`config.mk`:
```
export PLATFORM = asap7
export DESIGN_NAME = stage_memory_flat
export DESIGN_NICKNAME = d
export VERILOG_FILES = /design/src/rtl/stage_memory_pkg.sv /design/src/rtl/stage_memory_if.sv /design/src/rtl/stage_memory_load_align.sv /design/src/rtl/stage_memory.sv /design/src/flat_wrapper.sv
export SDC_FILE = /design/constraint.sdc
export NUM_CORES = 1
export LEC_CHECK = 0
export ABC_AREA = 1
export ABC_CLOCK_PERIOD_IN_PS = 230
export BUFFER_PORTS_ARGS = -buffer_cell BUFx2_ASAP7_75t_R
export CAP_MARGIN = 15
export CORE_UTILIZATION = 43
export CORNER = BC
export CTS_CLUSTER_DIAMETER = 8
export DETAILED_ROUTE_END_ITERATION = 8
export PLACE_DENSITY = 0.73
export SLEW_MARGIN = 5
export SYNTH_ARGS = -nofsm -noshare
export SYNTH_HDL_FRONTEND = slang
export SYNTH_SLANG_ARGS = --single-unit
```
`constraint.sdc`:
```
# times in ps, capacitances in fF
create_clock -name clk -period 230 [get_ports clk]
set_input_delay 23 -clock clk [delete_from_list [all_inputs] [get_ports clk]]
set_output_delay 23 -clock clk [all_outputs]
set_load 1 [all_outputs]
```
`src/rtl/stage_memory_pkg.sv`:
```
// Shared CPU defines: ALU command codes, memory-op codes, memory-stage FSM states.
package stage_memory_pkg;

  typedef enum logic [3:0] {
    ALU_ADD  = 4'd0,
    ALU_SUB  = 4'd1,
    ALU_SLL  = 4'd2,
    ALU_SLT  = 4'd3,
    ALU_SLTU = 4'd4,
    ALU_XOR  = 4'd5,
    ALU_SRL  = 4'd6,
    ALU_SRA  = 4'd7,
    ALU_OR   = 4'd8,
    ALU_AND  = 4'd9
  } alu_cmd_e;

  typedef enum logic [2:0] {
    MEM_NONE = 3'd0,
    MEM_LW   = 3'd1,
    MEM_LB   = 3'd2,
    MEM_LBU  = 3'd3,
    MEM_SW   = 3'd4,
    MEM_SB   = 3'd5
  } mem_op_e;

  typedef enum logic [1:0] {
    ST_IDLE = 2'd0,
    ST_REQ  = 2'd1,
    ST_OUT  = 2'd2
  } mem_state_e;

  // Unused encodings (6, 7) behave as NONE.
  function automatic mem_op_e decode_mem_op(input logic [2:0] code);
    case (code)
      3'd1:    return MEM_LW;
      3'd2:    return MEM_LB;
      3'd3:    return MEM_LBU;
      3'd4:    return MEM_SW;
      3'd5:    return MEM_SB;
      default: return MEM_NONE;
    endcase
  endfunction

  // Word accesses need a word-aligned address; byte accesses never fault.
  function automatic logic is_misaligned(input mem_op_e op, input logic [1:0] lo);
    return ((op == MEM_LW) || (op == MEM_SW)) && (lo != 2'b00);
  endfunction

  function automatic logic is_load_op(input mem_op_e op);
    return (op == MEM_LW) || (op == MEM_LB) || (op == MEM_LBU);
  endfunction

  function automatic logic is_store_op(input mem_op_e op);
    return (op == MEM_SW) || (op == MEM_SB);
  endfunction

endpackage

```
`src/rtl/stage_memory_if.sv`:
```
// Execute-in, memory-bus and writeback-out signals of the memory stage.
interface stage_memory_if;
  logic        exValid;
  logic        exReady;
  logic [31:0] exAluResult;
  logic [31:0] exStoreData;
  logic [4:0]  exRegDest;
  logic [2:0]  exMemOp;

  logic        memReq;
  logic        memWe;
  logic [31:2] memWordAddr;
  logic [31:0] memWData;
  logic [3:0]  memByteEn;
  logic        memAck;
  logic [31:0] memRData;

  logic        wbValid;
  logic        wbReady;
  logic [4:0]  wbRegDest;
  logic [31:0] wbData;
  logic        wbWriteEnable;
  logic        wbErr;

  // Stage side.
  modport slave (
    input  exValid, exAluResult, exStoreData, exRegDest, exMemOp,
    input  memAck, memRData, wbReady,
    output exReady, memReq, memWe, memWordAddr, memWData, memByteEn,
    output wbValid, wbRegDest, wbData, wbWriteEnable, wbErr
  );

  // Environment side (execute stage, memory, writeback).
  modport master (
    output exValid, exAluResult, exStoreData, exRegDest, exMemOp,
    output memAck, memRData, wbReady,
    input  exReady, memReq, memWe, memWordAddr, memWData, memByteEn,
    input  wbValid, wbRegDest, wbData, wbWriteEnable, wbErr
  );
endinterface

```
`src/rtl/stage_memory_load_align.sv`:
```
// Load extraction: pick one byte lane of a read word and sign/zero extend it.
module load_align (
  input  logic [31:0] word,
  input  logic [1:0]  byte_sel,
  input  logic        sign_ext,
  output logic [31:0] data
);

  logic [7:0] sel_byte;

  // Lane 0 is bits 7:0; extend with bit 7 only for signed loads.
  always_comb begin
    sel_byte = '0;
    case (byte_sel)
      2'd0: sel_byte = word[7:0];
      2'd1: sel_byte = word[15:8];
      2'd2: sel_byte = word[23:16];
      2'd3: sel_byte = word[31:24];
      default: sel_byte = '0;
    endcase
    data = {{24{sign_ext & sel_byte[7]}}, sel_byte};
  end

endmodule

```
`src/rtl/stage_memory.sv`:
```
// Memory pipeline stage: issues loads/stores, aligns load data, times out
// unanswered requests and hands one result at a time to writeback.
module stage_memory
  import stage_memory_pkg::*;
#(
  parameter int unsigned ACK_TIMEOUT = 255
) (
  input  logic           clk,
  input  logic           reset,
  stage_memory_if.slave  bus
);

  // Counter value in the last REQ cycle before the timeout fires.
  localparam logic [7:0] TIMEOUT_LAST = 8'(ACK_TIMEOUT - 1);

  mem_state_e  state_q, state_d;
  logic [7:0]  cnt_q, cnt_d;
  mem_op_e     op_q, op_d;
  logic [4:0]  rd_q, rd_d;
  logic [29:0] waddr_q, waddr_d;
  logic [1:0]  lo_q, lo_d;
  logic [31:0] wdata_q, wdata_d;
  logic [3:0]  be_q, be_d;
  logic [31:0] wb_data_q, wb_data_d;
  logic        wb_we_q, wb_we_d;
  logic        wb_err_q, wb_err_d;

  mem_op_e     in_op;
  logic        in_misal;
  logic        ex_ready;
  logic        accept;
  mem_state_e  accept_target;
  logic        timeout_hit;
  logic [31:0] load_byte;

  assign in_op       = decode_mem_op(bus.exMemOp);
  assign in_misal    = is_misaligned(in_op, bus.exAluResult[1:0]);
  assign accept      = bus.exValid & ex_ready;
  assign timeout_hit = (cnt_q == TIMEOUT_LAST);

  load_align u_load_align (
    .word     (bus.memRData),
    .byte_sel (lo_q),
    .sign_ext (op_q == MEM_LB),
    .data     (load_byte)
  );

  // State register; reset drops memReq immediately since memReq decodes state.
  always_ff @(posedge clk or negedge reset) begin
    if (!reset) state_q <= ST_IDLE;
    else        state_q <= state_d;
  end

  // Next state: REQ only for aligned memory ops; ack beats timeout in the same cycle.
  always_comb begin
    state_d       = state_q;
    accept_target = ((in_op == MEM_NONE) || in_misal) ? ST_OUT : ST_REQ;
    case (state_q)
      ST_IDLE: if (accept) state_d = accept_target;
      ST_REQ:  if (bus.memAck || timeout_hit) state_d = ST_OUT;
      ST_OUT: begin
        if (bus.wbReady) state_d = accept ? accept_target : ST_IDLE;
      end
      default: state_d = ST_IDLE;
    endcase
  end

  // Moore outputs plus the registered request and result fields.
  always_comb begin
    ex_ready          = (state_q == ST_IDLE) || ((state_q == ST_OUT) && bus.wbReady);
    bus.exReady       = ex_ready;
    bus.memReq        = (state_q == ST_REQ);
    bus.memWe         = (state_q == ST_REQ) && is_store_op(op_q);
    bus.memWordAddr   = waddr_q;
    bus.memWData      = wdata_q;
    bus.memByteEn     = be_q;
    bus.wbValid       = (state_q == ST_OUT);
    bus.wbRegDest     = rd_q;
    bus.wbData        = wb_data_q;
    bus.wbWriteEnable = wb_we_q;
    bus.wbErr         = wb_err_q;
  end

  // Datapath: capture the op on acceptance, the result on ack or timeout.
  always_comb begin
    op_d      = op_q;
    rd_d      = rd_q;
    waddr_d   = waddr_q;
    lo_d      = lo_q;
    wdata_d   = wdata_q;
    be_d      = be_q;
    cnt_d     = cnt_q;
    wb_data_d = wb_data_q;
    wb_we_d   = wb_we_q;
    wb_err_d  = wb_err_q;
    if (accept) begin
      op_d    = in_op;
      rd_d    = bus.exRegDest;
      waddr_d = bus.exAluResult[31:2];
      lo_d    = bus.exAluResult[1:0];
      cnt_d   = '0;
      wdata_d = (in_op == MEM_SB) ? {4{bus.exStoreData[7:0]}} : bus.exStoreData;
      case (in_op)
        MEM_LW, MEM_SW:  be_d = 4'hF;
        MEM_LB, MEM_LBU, MEM_SB: be_d = 4'b0001 << bus.exAluResult[1:0];
        default:         be_d = '0;
      endcase
      if (in_op == MEM_NONE) begin
        wb_data_d = bus.exAluResult;
        wb_we_d   = (bus.exRegDest != 5'd0);
        wb_err_d  = 1'b0;
      end else if (in_misal) begin
        wb_data_d = '0;
        wb_we_d   = 1'b0;
        wb_err_d  = 1'b1;
      end
    end else if (state_q == ST_REQ) begin
      if (bus.memAck) begin
        if (op_q == MEM_LW)         wb_data_d = bus.memRData;
        else if (is_load_op(op_q))  wb_data_d = load_byte;
        else                        wb_data_d = '0;
        wb_we_d  = is_load_op(op_q) && (rd_q != 5'd0);
        wb_err_d = 1'b0;
      end else if (timeout_hit) begin
        wb_data_d = '0;
        wb_we_d   = 1'b0;
        wb_err_d  = 1'b1;
      end else begin
        cnt_d = cnt_q + 8'd1;
      end
    end
  end

  // Datapath registers.
  always_ff @(posedge clk or negedge reset) begin
    if (!reset) begin
      op_q      <= MEM_NONE;
      rd_q      <= '0;
      waddr_q   <= '0;
      lo_q      <= '0;
      wdata_q   <= '0;
      be_q      <= '0;
      cnt_q     <= '0;
      wb_data_q <= '0;
      wb_we_q   <= 1'b0;
      wb_err_q  <= 1'b0;
    end else begin
      op_q      <= op_d;
      rd_q      <= rd_d;
      waddr_q   <= waddr_d;
      lo_q      <= lo_d;
      wdata_q   <= wdata_d;
      be_q      <= be_d;
      cnt_q     <= cnt_d;
      wb_data_q <= wb_data_d;
      wb_we_q   <= wb_we_d;
      wb_err_q  <= wb_err_d;
    end
  end

endmodule

```
`src/flat_wrapper.sv`:
```
// flat-port wrapper written by rule: the top's interface ports become plain ports
module stage_memory_flat import stage_memory_pkg::*;
#(
  parameter int unsigned ACK_TIMEOUT = 255
)
  (clk, reset, bus_exValid, bus_exAluResult, bus_exStoreData, bus_exRegDest, bus_exMemOp, bus_memAck, bus_memRData, bus_wbReady, bus_exReady, bus_memReq, bus_memWe, bus_memWordAddr, bus_memWData, bus_memByteEn, bus_wbValid, bus_wbRegDest, bus_wbData, bus_wbWriteEnable, bus_wbErr);
  stage_memory_if bus_i ();
  input  logic clk;
  input  logic reset;
  input wire logic [$bits(bus_i.exValid)-1:0] bus_exValid;
  input wire logic [$bits(bus_i.exAluResult)-1:0] bus_exAluResult;
  input wire logic [$bits(bus_i.exStoreData)-1:0] bus_exStoreData;
  input wire logic [$bits(bus_i.exRegDest)-1:0] bus_exRegDest;
  input wire logic [$bits(bus_i.exMemOp)-1:0] bus_exMemOp;
  input wire logic [$bits(bus_i.memAck)-1:0] bus_memAck;
  input wire logic [$bits(bus_i.memRData)-1:0] bus_memRData;
  input wire logic [$bits(bus_i.wbReady)-1:0] bus_wbReady;
  output wire logic [$bits(bus_i.exReady)-1:0] bus_exReady;
  output wire logic [$bits(bus_i.memReq)-1:0] bus_memReq;
  output wire logic [$bits(bus_i.memWe)-1:0] bus_memWe;
  output wire logic [$bits(bus_i.memWordAddr)-1:0] bus_memWordAddr;
  output wire logic [$bits(bus_i.memWData)-1:0] bus_memWData;
  output wire logic [$bits(bus_i.memByteEn)-1:0] bus_memByteEn;
  output wire logic [$bits(bus_i.wbValid)-1:0] bus_wbValid;
  output wire logic [$bits(bus_i.wbRegDest)-1:0] bus_wbRegDest;
  output wire logic [$bits(bus_i.wbData)-1:0] bus_wbData;
  output wire logic [$bits(bus_i.wbWriteEnable)-1:0] bus_wbWriteEnable;
  output wire logic [$bits(bus_i.wbErr)-1:0] bus_wbErr;
  assign bus_i.exValid = bus_exValid;
  assign bus_i.exAluResult = bus_exAluResult;
  assign bus_i.exStoreData = bus_exStoreData;
  assign bus_i.exRegDest = bus_exRegDest;
  assign bus_i.exMemOp = bus_exMemOp;
  assign bus_i.memAck = bus_memAck;
  assign bus_i.memRData = bus_memRData;
  assign bus_i.wbReady = bus_wbReady;
  assign bus_exReady = bus_i.exReady;
  assign bus_memReq = bus_i.memReq;
  assign bus_memWe = bus_i.memWe;
  assign bus_memWordAddr = bus_i.memWordAddr;
  assign bus_memWData = bus_i.memWData;
  assign bus_memByteEn = bus_i.memByteEn;
  assign bus_wbValid = bus_i.wbValid;
  assign bus_wbRegDest = bus_i.wbRegDest;
  assign bus_wbData = bus_i.wbData;
  assign bus_wbWriteEnable = bus_i.wbWriteEnable;
  assign bus_wbErr = bus_i.wbErr;
  stage_memory #(.ACK_TIMEOUT(ACK_TIMEOUT)) u_core (.clk(clk), .reset(reset), .bus(bus_i));
endmodule
```
======== After elaboration in Yosys (flattened, before gate mapping) ========
Index checks and enable logic that the tools add are counted.
operators by class
  $add $sub $neg .......................... 1
  equal/unequal tests ..................... 27
  shift operators ......................... 1
  multiplexer cells ....................... 34
  bitwise gates (word level) .............. 2
  reduce and logical (&&, ||, !) cells .... 24
operators with widths
  kind                   count
  $mux W32               9
  $mux W8                4
  $pmux W8 S4            1
  $eq A3 B2 Y1 const B   6
  $eq A3 B3 Y1 const B   6
  $pmux W3 S5            1
  $mux W1                12
  $mux W2                5
  $reduce_bool A5 Y1     2
  $eq A3 B1 Y1 const B   3
  $reduce_and A3 Y1      3
  $add A8 B1 Y8 const B  1
  $eq A8 B8 Y1 const B   1
  $ne A2 B1 Y1 const B   4
  $pmux W4 S2            1
  $logic_or A1 B1 Y1     7
  $eq A2 B2 Y1 const B   3
  $pmux W2 S3            1
  $eq A2 B1 Y1 const B   2
  $logic_and A1 B1 Y1    4
  $logic_not A2 Y1       2
  $reduce_bool A2 Y1     2
  $shl A1 B2 Y4 const A  1
  $logic_not A3 Y1       1
  other kinds (6)        7
word-level totals
  register bits ........................... 120

======== Logic depth before layout (Yosys ltp) ========
Gate-level depths: netlist of run 1.
  word-level depth ........................ 10
  mapped depth ............................ 10
  mapped depth without buffers ............ 9

======== Cells and area by module ========
Synthesis of run 1 repeated with hierarchy kept, for this count alone.
unflattened totals
  cell total of the unflattened synthesis .. 883
  area, all modules ....................... 120.154 um2
by module, submodules not included
  module        instances  cells an instance  area each (um2)
  stage_memory  1          818                112.703
  load_align    1          65                 7.450

======== Worst setup path before layout of run 1 ========
OpenSTA, ideal clock, no wires.
  path type ............................... register -> register
  start point ............................. register u_core.cnt_q[2]
  end point ............................... register u_core.wb_err_q (netlist: u_core.bus.wbErr)
  library setup time ...................... 15.0 ps
  arrival time ............................ 178.9 ps
  required time ........................... 215.0 ps
  slack ................................... 36.1 ps
  stages on the path, launching flop included .. 10
  buffers on the path ..................... 1
  path through ............................ DFFASRHQNx1 > NOR2x1 > NAND2x1 > INVx1 > AOI21x1 > AOI21x1 > BUFx4f > NAND2x2 > NAND2x1 > NAND2x1
between the ends
  cells in the longest elaborated chain, start to end .. 3
RTL lines
  item                                 line                 RTL
  start, declared                      stage_memory.sv:17   logic [7:0] cnt_q, cnt_d;
  start signal, assigned               stage_memory.sv:154  cnt_q <= cnt_d;
  $eq A8 B8 Y1                         stage_memory.sv:39   assign timeout_hit = (cnt_q == TIMEOUT_LAST);
  $reduce_bool A3 Y1 (no source line)  --
  $reduce_and A3 Y1 (no source line)   --
  end signal, assigned                 stage_memory.sv:157  wb_err_q <= wb_err_d;
  end, declared                        stage_memory.sv:26   logic wb_err_q, wb_err_d;
No other way between the ends.
A chain may end at the register's enable or synchronous reset.

======== Final worst setup path of run 1 ========
  start point ............................. register u_core.state_q[1]
  end point ............................... register u_core.wb_data_q[10] (netlist: u_core.bus.wbData[10])
between the ends
  cells in the longest elaborated chain, start to end .. 6
RTL lines
  item                                                   line                 RTL
  start, declared                                        stage_memory.sv:16   mem_state_e state_q, state_d;
  start signal, assigned                                 stage_memory.sv:51   else state_q <= state_d;
  $eq A2 B2 Y1                                           stage_memory.sv:70   ex_ready = (state_q == ST_IDLE) || ((state_q == ST_OUT) && bus.wbReady);
  $logic_and A1 B1 Y1                                    stage_memory.sv:70
  $logic_or A1 B1 Y1                                     stage_memory.sv:70
  $and A1 B1 Y1                                          stage_memory.sv:38   assign accept = bus.exValid & ex_ready;
  $ne A3 B2 Y1 (no source line) (tied with other cells)  --
  $reduce_and A3 Y1 (no source line)                     --
  end signal, assigned                                   stage_memory.sv:155  wb_data_q <= wb_data_d;
  end, declared                                          stage_memory.sv:24   logic [31:0] wb_data_q, wb_data_d;
Several ways; a longest one is shown, not always the timed one.

==> impl_metrics.toml, run 1 <==
[setup_path]
worstPathBufferInverterCount = 1
worstPathRequired_ps = 276
critical_path.reg2reg.endpoint = "u_core.bus.wbData[10]"
timing.critical_path.mode_cell = "AOI21x1"
worst-r2r-cell-count = 6
critical_path_depth = 6
top_cell_family_by_delay_on_the_critical_path = "simple AND/OR/NAND/NOR gates"
timing.critical_path.slowest_stage_cell = "DFFASRHQNx1"
r2r_setup_slack_ps = 0.9
critical_r2r_launch = "u_core.state_q[1]"
slowest_delay_ps = 54
crit_path_max_fanout = 52
crit_path_cell_chain = "NOR2x1, NOR2x2, BUFx6f, AND4x1, AOI21x1, AOI21x1"
crit_arrival_ps = 276
critPathCaptureType = "flip-flop"
timing_worst_setup_path_type = "reg2reg"
critical_path_startpoint_category = "flip-flop"

[detailed_routing]
routed_wire_length_um = 2881
routed_wire_per_std_cell_um = 1.874
via_count = 9581
drt_iter0_markers = 101
mean_number_of_vias_per_cell = 6.234
antenna_violating_nets_post_route = 0
drt_pass1_iterations = 4
drc = 0

[clocking]
clock_tree.root_cell = "BUFx4"
clkTransAtPathRegs_ps = 12
clkSinkCount = 120
htreeDepth = 4
clock_latency_ps = 62
ctsLongestPathBuffers = 2
numCtsBuffers = 17
tritoncts_clock_tree = "built"

[worst_hold_path]
timing.hold.worst.class = "in2async"

[pwr]
power_per_cell_area_mw_per_mm2 = 32240
totalPowerFinal_mw = 5.017
p_leak_nw = 75.88
ir_worst_vdd_v = 0.01102

[timing]
finClkSkew_ps = 3.534
final-setup-viol-count = 0
rsz0062_at_grt = "true"
finalHoldViolations = 0
layout_worst_path_cycle_share = 0.9962
fin_setup_tns_ps = 0
worst_slew_pin_slew_ps = 117.7
slew_headroom = 0.6323
timing.fmax_mhz = 4364
maxSlewViolCount = 0
finalWorstPathRequiredPeriod_ps = 229.1

[status]
run_status = "finished, final reports clean"

[place]
globalplace.congestion = 0.5578
placement.io_buffers = 217
dp_hpwl_um = 2051

[layout]
relative_area_change_from_synthesis_to_final_layout_pct = 44.87
layout.nets = 1517
antenna-diode-count = 0
layout.filler_cells = 1208
multi_input_comb_area_um2 = 50.42
drive_gt1_frac = 0.4222
final_core_util = 0.6301
seq_area_um2 = 45.49

[synth]
synth-main-ff-cell = "DFFASRHQNx1"
netlist_instances = 817
seq_cells_post_synth = 120
ys_seq_area_frac = 0.4236
syn-cell-area_um2 = 107.4
syn-mean-instance-area_um2 = 0.1315
synth.distinct_cells = 32
synthArstFlopShare = 1.000
synth_warnings = 1

[floorplanning]
die_width_um = 17.80
initial_core_util = 0.4349
die-height_um = 17.80
rows = 58
core_area_um2 = 246.9
die_area_um2 = 316.9
design.portCount = 218

[global_routing]
first_pass_grt_wire_length_um = 4601
grt_max_degree = 53
overflow = 0
grtUsageTotal = 0.1115
first_global_vias = 9189

[flow_run]
drv_cap = 0
worst max path at each step:
stage	start	to	slack (ps)
2_1_floorplan	u_core.cnt_q[2]	u_core.bus.wbErr	36
3_3_place_gp	u_core.state_q[1]	u_core.cnt_q[6]	11
3_5_place_dp	u_core.state_q[1]	u_core.cnt_q[6]	9
4_1_cts	u_core.state_q[0]	bus_memWe	3
5_1_grt	u_core.state_q[0]	u_core.cnt_q[3]	-0.9
6_report	u_core.state_q[1]	u_core.bus.wbData[10]	0.9
metal layers:
metal / global-route usage / wire length, um
M7: 0 / 0
M6: 0 / 0
M5: 0.03537 / 126
M4: 0.03348 / 323
M3: 0.2333 / 1467
M2: 0.2428 / 963
metrics by stage:
step | hold slack [ps] | worst slack [ps] | area [um2] | std cells
finish | 2.011 | 0.8651 | 155.6 | 1537
global route | 0.2599 | -0.8828 | 155.6 | 1537
CTS | 0.1608 | 3.266 | 155.3 | 1535
detailed placement | 30.90 | 9.367 | 130.8 | 1251
global placement | 30.92 | 11.10 | 130.8 | 1251
floorplan | 6.097 | 36.07 | 112.6 | 936
kinds of logic (layout without fill, tap and decap cells):
family	Yosys count	count (layout)	synth area share
buffers and inverters	215	700	0.1066
DFF	120	120	0.4236
other	1	120	0.0004073
xor gates and xnor gates	3	3	0.004480
AOI/OAI and AO/OA	258	258	0.2718
and+or+nand+nor	220	220	0.1932
layout make-up:
class	instances	share of cell area
flip-flops and latches	120	0.2924
multi-input cells	481	0.3241
clock inverters	15	0.01818
well taps	116	0.02174
repair buffers	496	0.2389
tie cells	120	0.03374
inverters	172	0.04939
clock buffers	17	0.02165
timing repair:
action,in CTS,in global routing
setup buffers,0,2
resized for setup,0,4
endpoints found under the setup margin,0,9
hold buffers,252,0
endpoints found under the hold margin,136,0
where the power goes:
| group | leakage [nW] | switching, mW | internal (mW) |
|---|---|---|---|
| registers | 13.9 | 0.260 | 1.31 |
| logic | 57.6 | 1.38 | 1.18 |
| clock network | 4.47 | 0.422 | 0.463 |
| total | 75.9 | 2.06 | 2.96 |
cells in the mapped netlist (2+ instances only):
master	number	share of area
AND2x2	27	0.022
AND3x1	8	0.0065
AND4x1	24	0.023
AO21x1	55	0.045
AOI21x1	85	0.092
AOI22x1	28	0.038
BUFx2	23	0.016
BUFx3	12	0.0098
BUFx4f	3	0.0033
BUFx6f	4	0.0054
DFFASRHQNx1	120	0.42
INVx1	164	0.067
INVx2	6	0.0033
INVx3	2	0.0014
NAND2x1	59	0.048
NAND2x2	7	0.0095
NAND3x1	5	0.0075
NOR2x1	78	0.064
NOR2x2	2	0.0027
OA21x2	17	0.016
OA22x2	4	0.0054
OAI21x1	66	0.072
OR3x1	4	0.0033
OR4x1	4	0.0038
XOR2x2	3	0.0045
layout by cell type, fill, tap and decap left out, drive strengths merged, types with 3 or more instances in the layout:
master,instances
TIEHI,120
BUF,513
AOI22,28
OA22,4
AND4,24
OAI21,66
XOR2,3
AND3,8
AO21,56
DFFASRHQN,120
CKINVDC,6
AOI21,85
OA21,17
NOR2,80
AND2,27
OR4,4
NAND2,66
NAND3,6
INV,181
OR3,4
registers in the layout, summed over array words and instances, names as in the netlist:
| register | cells |
|---|---|
| u_core.bus.memWData | 32 |
| u_core.bus.wbData | 32 |
| u_core.bus.memWordAddr | 30 |
| u_core.cnt_q | 8 |
| u_core.bus.wbRegDest | 5 |
| u_core.bus.memByteEn | 4 |
| u_core.op_q | 3 |
| u_core.lo_q | 2 |
| u_core.state_q | 2 |
| u_core.bus.wbErr | 1 |
| u_core.bus.wbWriteEnable | 1 |
tightest hold or removal path, delay by kind of cell:
kind	cells	cell delay (ps)
buffers and inverters	4	61
(Power assumes the default switching activity.)
==> inputs of run 2 (changes only) <==
--- a/config.mk
+++ b/config.mk
@@ -9,11 +9,13 @@
 export ABC_CLOCK_PERIOD_IN_PS = 230
 export BUFFER_PORTS_ARGS = -buffer_cell BUFx2_ASAP7_75t_R
 export CAP_MARGIN = 15
+export CORE_ASPECT_RATIO = 0.5
 export CORE_UTILIZATION = 43
 export CORNER = BC
 export CTS_CLUSTER_DIAMETER = 8
 export DETAILED_ROUTE_END_ITERATION = 8
 export PLACE_DENSITY = 0.73
+export SETUP_SLACK_MARGIN = 10.0
 export SLEW_MARGIN = 5
 export SYNTH_ARGS = -nofsm -noshare
 export SYNTH_HDL_FRONTEND = slang
==> impl_metrics.toml, run 2 (synthesized netlist as in run 1, its figures left out) <==
[global_routing]
overflow = 0
grt_max_degree = 51
first_pass_grt_wire_length_um = 4689
first_global_vias = 9377
grtUsageTotal = 0.1144

[setup_path]
crit_arrival_ps = 274
timing.critical_path.slowest_stage_cell = "DFFASRHQNx1"
critical_r2r_launch = "u_core.state_q[0]"
crit_path_cell_chain = "NAND2x2, NOR2x2, BUFx10, BUFx4, AO21x1"
worstPathBufferInverterCount = 2
critical_path_startpoint_category = "flip-flop"
critical_path.reg2reg.endpoint = "u_core.bus.memWordAddr[31]"
slowest_delay_ps = 55
timing_worst_setup_path_type = "reg2reg"
r2r_setup_slack_ps = 7
worst-r2r-cell-count = 5
critPathCaptureType = "flip-flop"
top_cell_family_by_delay_on_the_critical_path = "buffers and inverters"
crit_path_max_fanout = 51
worstPathRequired_ps = 281

[place]
globalplace.congestion = 0.5685
dp_hpwl_um = 2060
placement.io_buffers = 217

[floorplanning]
design.portCount = 218
die-height_um = 13.18
core_area_um2 = 246.9
die_area_um2 = 320.8
rows = 41
die_width_um = 24.35
initial_core_util = 0.4350

[detailed_routing]
drt_iter0_markers = 197
via_count = 9731
antenna_violating_nets_post_route = 0
drt_pass1_iterations = 4
routed_wire_length_um = 3072
routed_wire_per_std_cell_um = 2.062
mean_number_of_vias_per_cell = 6.531
drc = 0

[clocking]
numCtsBuffers = 17
clock_latency_ps = 64
htreeDepth = 4
ctsLongestPathBuffers = 2
clkTransAtPathRegs_ps = 9
clkSinkCount = 120
tritoncts_clock_tree = "built"
clock_tree.root_cell = "BUFx8"

[layout]
drive_gt1_frac = 0.4176
commonest_non_fill_non_tap_cell_in_the_layout = "BUFx2"
relative_area_change_from_synthesis_to_final_layout_pct = 44.46
most-common-layout-cells = "BUFx2 (434), INVx1 (164), DFFASRHQNx1 (120), TIEHIx1 (120), AOI21x1 (85)"
layout.filler_cells = 1206
final_core_util = 0.6284
layout.nets = 1505
antenna-diode-count = 0

[timing]
final-setup-viol-count = 0
slew_headroom = 0.6023
maxSlewViolCount = 0
rsz0062_at_grt = "false"
layout_worst_path_cycle_share = 0.9685
worst_slew_pin_slew_ps = 127.3
finalWorstPathRequiredPeriod_ps = 222.8
fin_setup_tns_ps = 0
timing.fmax_mhz = 4489
finalHoldViolations = 0
fin_worst_hold_slack_ps = 1.469
finClkSkew_ps = 11.19

[pwr]
power_per_cell_area_mw_per_mm2 = 34260
totalPowerFinal_mw = 5.316
p_leak_nw = 79.38
ir_worst_vdd_v = 0.01219

[worst_hold_path]
min_from = "bus_exRegDest[4]"
holdPathStages = 4
whs_endpoint = "u_core.bus.wbRegDest[4]"
timing.hold.worst.class = "in2reg"

[status]
run_status = "finished, final reports clean"

[flow_run]
drv_cap = 0
run 2: changes by cell type in the layout (fill, tap and decap cells not counted), moves of 3 or more:
cell and delta:
BUFx3 +19, BUFx16f +16, CKINVDCx5p33 -4, INVx4 +3
BUFx10 -15, INVx5 -4, BUFx8 +3, BUFx2 -33
run 2: report_power, final:
group	internal, mW	switching [mW]	leakage [nW]
Sequential	1.31	0.268	13.9
Clock	0.790	0.415	6.75
Combinational	1.15	1.38	58.8
run 2: per-layer routing:
layer	routed length, um	GRT usage	vias to the layer above
M5	189	0.04431	0
M4	314	0.03791	200
M3	1608	0.2419	710
M2	959	0.2360	5173
M7	0	0	-
M6	0	0	0
M1	-	-	3648
run 2: worst max-delay path by stage:
stage | startpoint | to | slack, ps | depth (start not counted)
after floorplan | u_core.cnt_q[2] | u_core.bus.wbErr | 36 | 9
after global placement | u_core.state_q[0] | u_core.bus.memWordAddr[20] | 19 | 6
after detailed placement | u_core.state_q[0] | u_core.cnt_q[7] | 14 | 7
after CTS | u_core.state_q[0] | bus_memWe | 10 | 5
after global routing | u_core.state_q[1] | u_core.bus.wbData[10] | 6 | 6
final | u_core.state_q[0] | u_core.bus.memWordAddr[31] | 7 | 5
run 2: cell type report:
class	instances	area (um2)	area share
repair buffers	484	36.89	0.2378
inverters	172	7.684	0.04953
flip-flops and latches	120	45.49	0.2932
well taps	82	2.391	0.01541
tie cells	120	5.249	0.03383
multi-input cells	481	50.48	0.3253
clock buffers	22	6.197	0.03994
clock inverters	9	0.7727	0.004981
run 2: repair_timing:
item / in CTS / in global routing
hold endpoints to repair: 139 / 11
setup buffers: 1 / 13
endpoints found under the setup margin: 1 / 36
hold buffers: 206 / 11
resized for setup: 0 / 7
gates cloned: 0 / 1
pin swaps: 0 / 2
run 2: stage by stage:
stage	setup WS [ps]	cells	cell area, um2
after detailed placement	13.66	1227	130.7
after CTS	10.24	1465	152.8
final	7.237	1490	155.1
after global routing	6.455	1490	155.1
after global placement	18.63	1227	130.7
after floorplan	36.07	936	112.6
run 2: worst register-to-register path, stage delays in order (launching register included):
cell,delay (ps)
DFFASRHQNx1,55
NAND2x2,22
NOR2x2,22
BUFx10,29
BUFx4,67
AO21x1,19
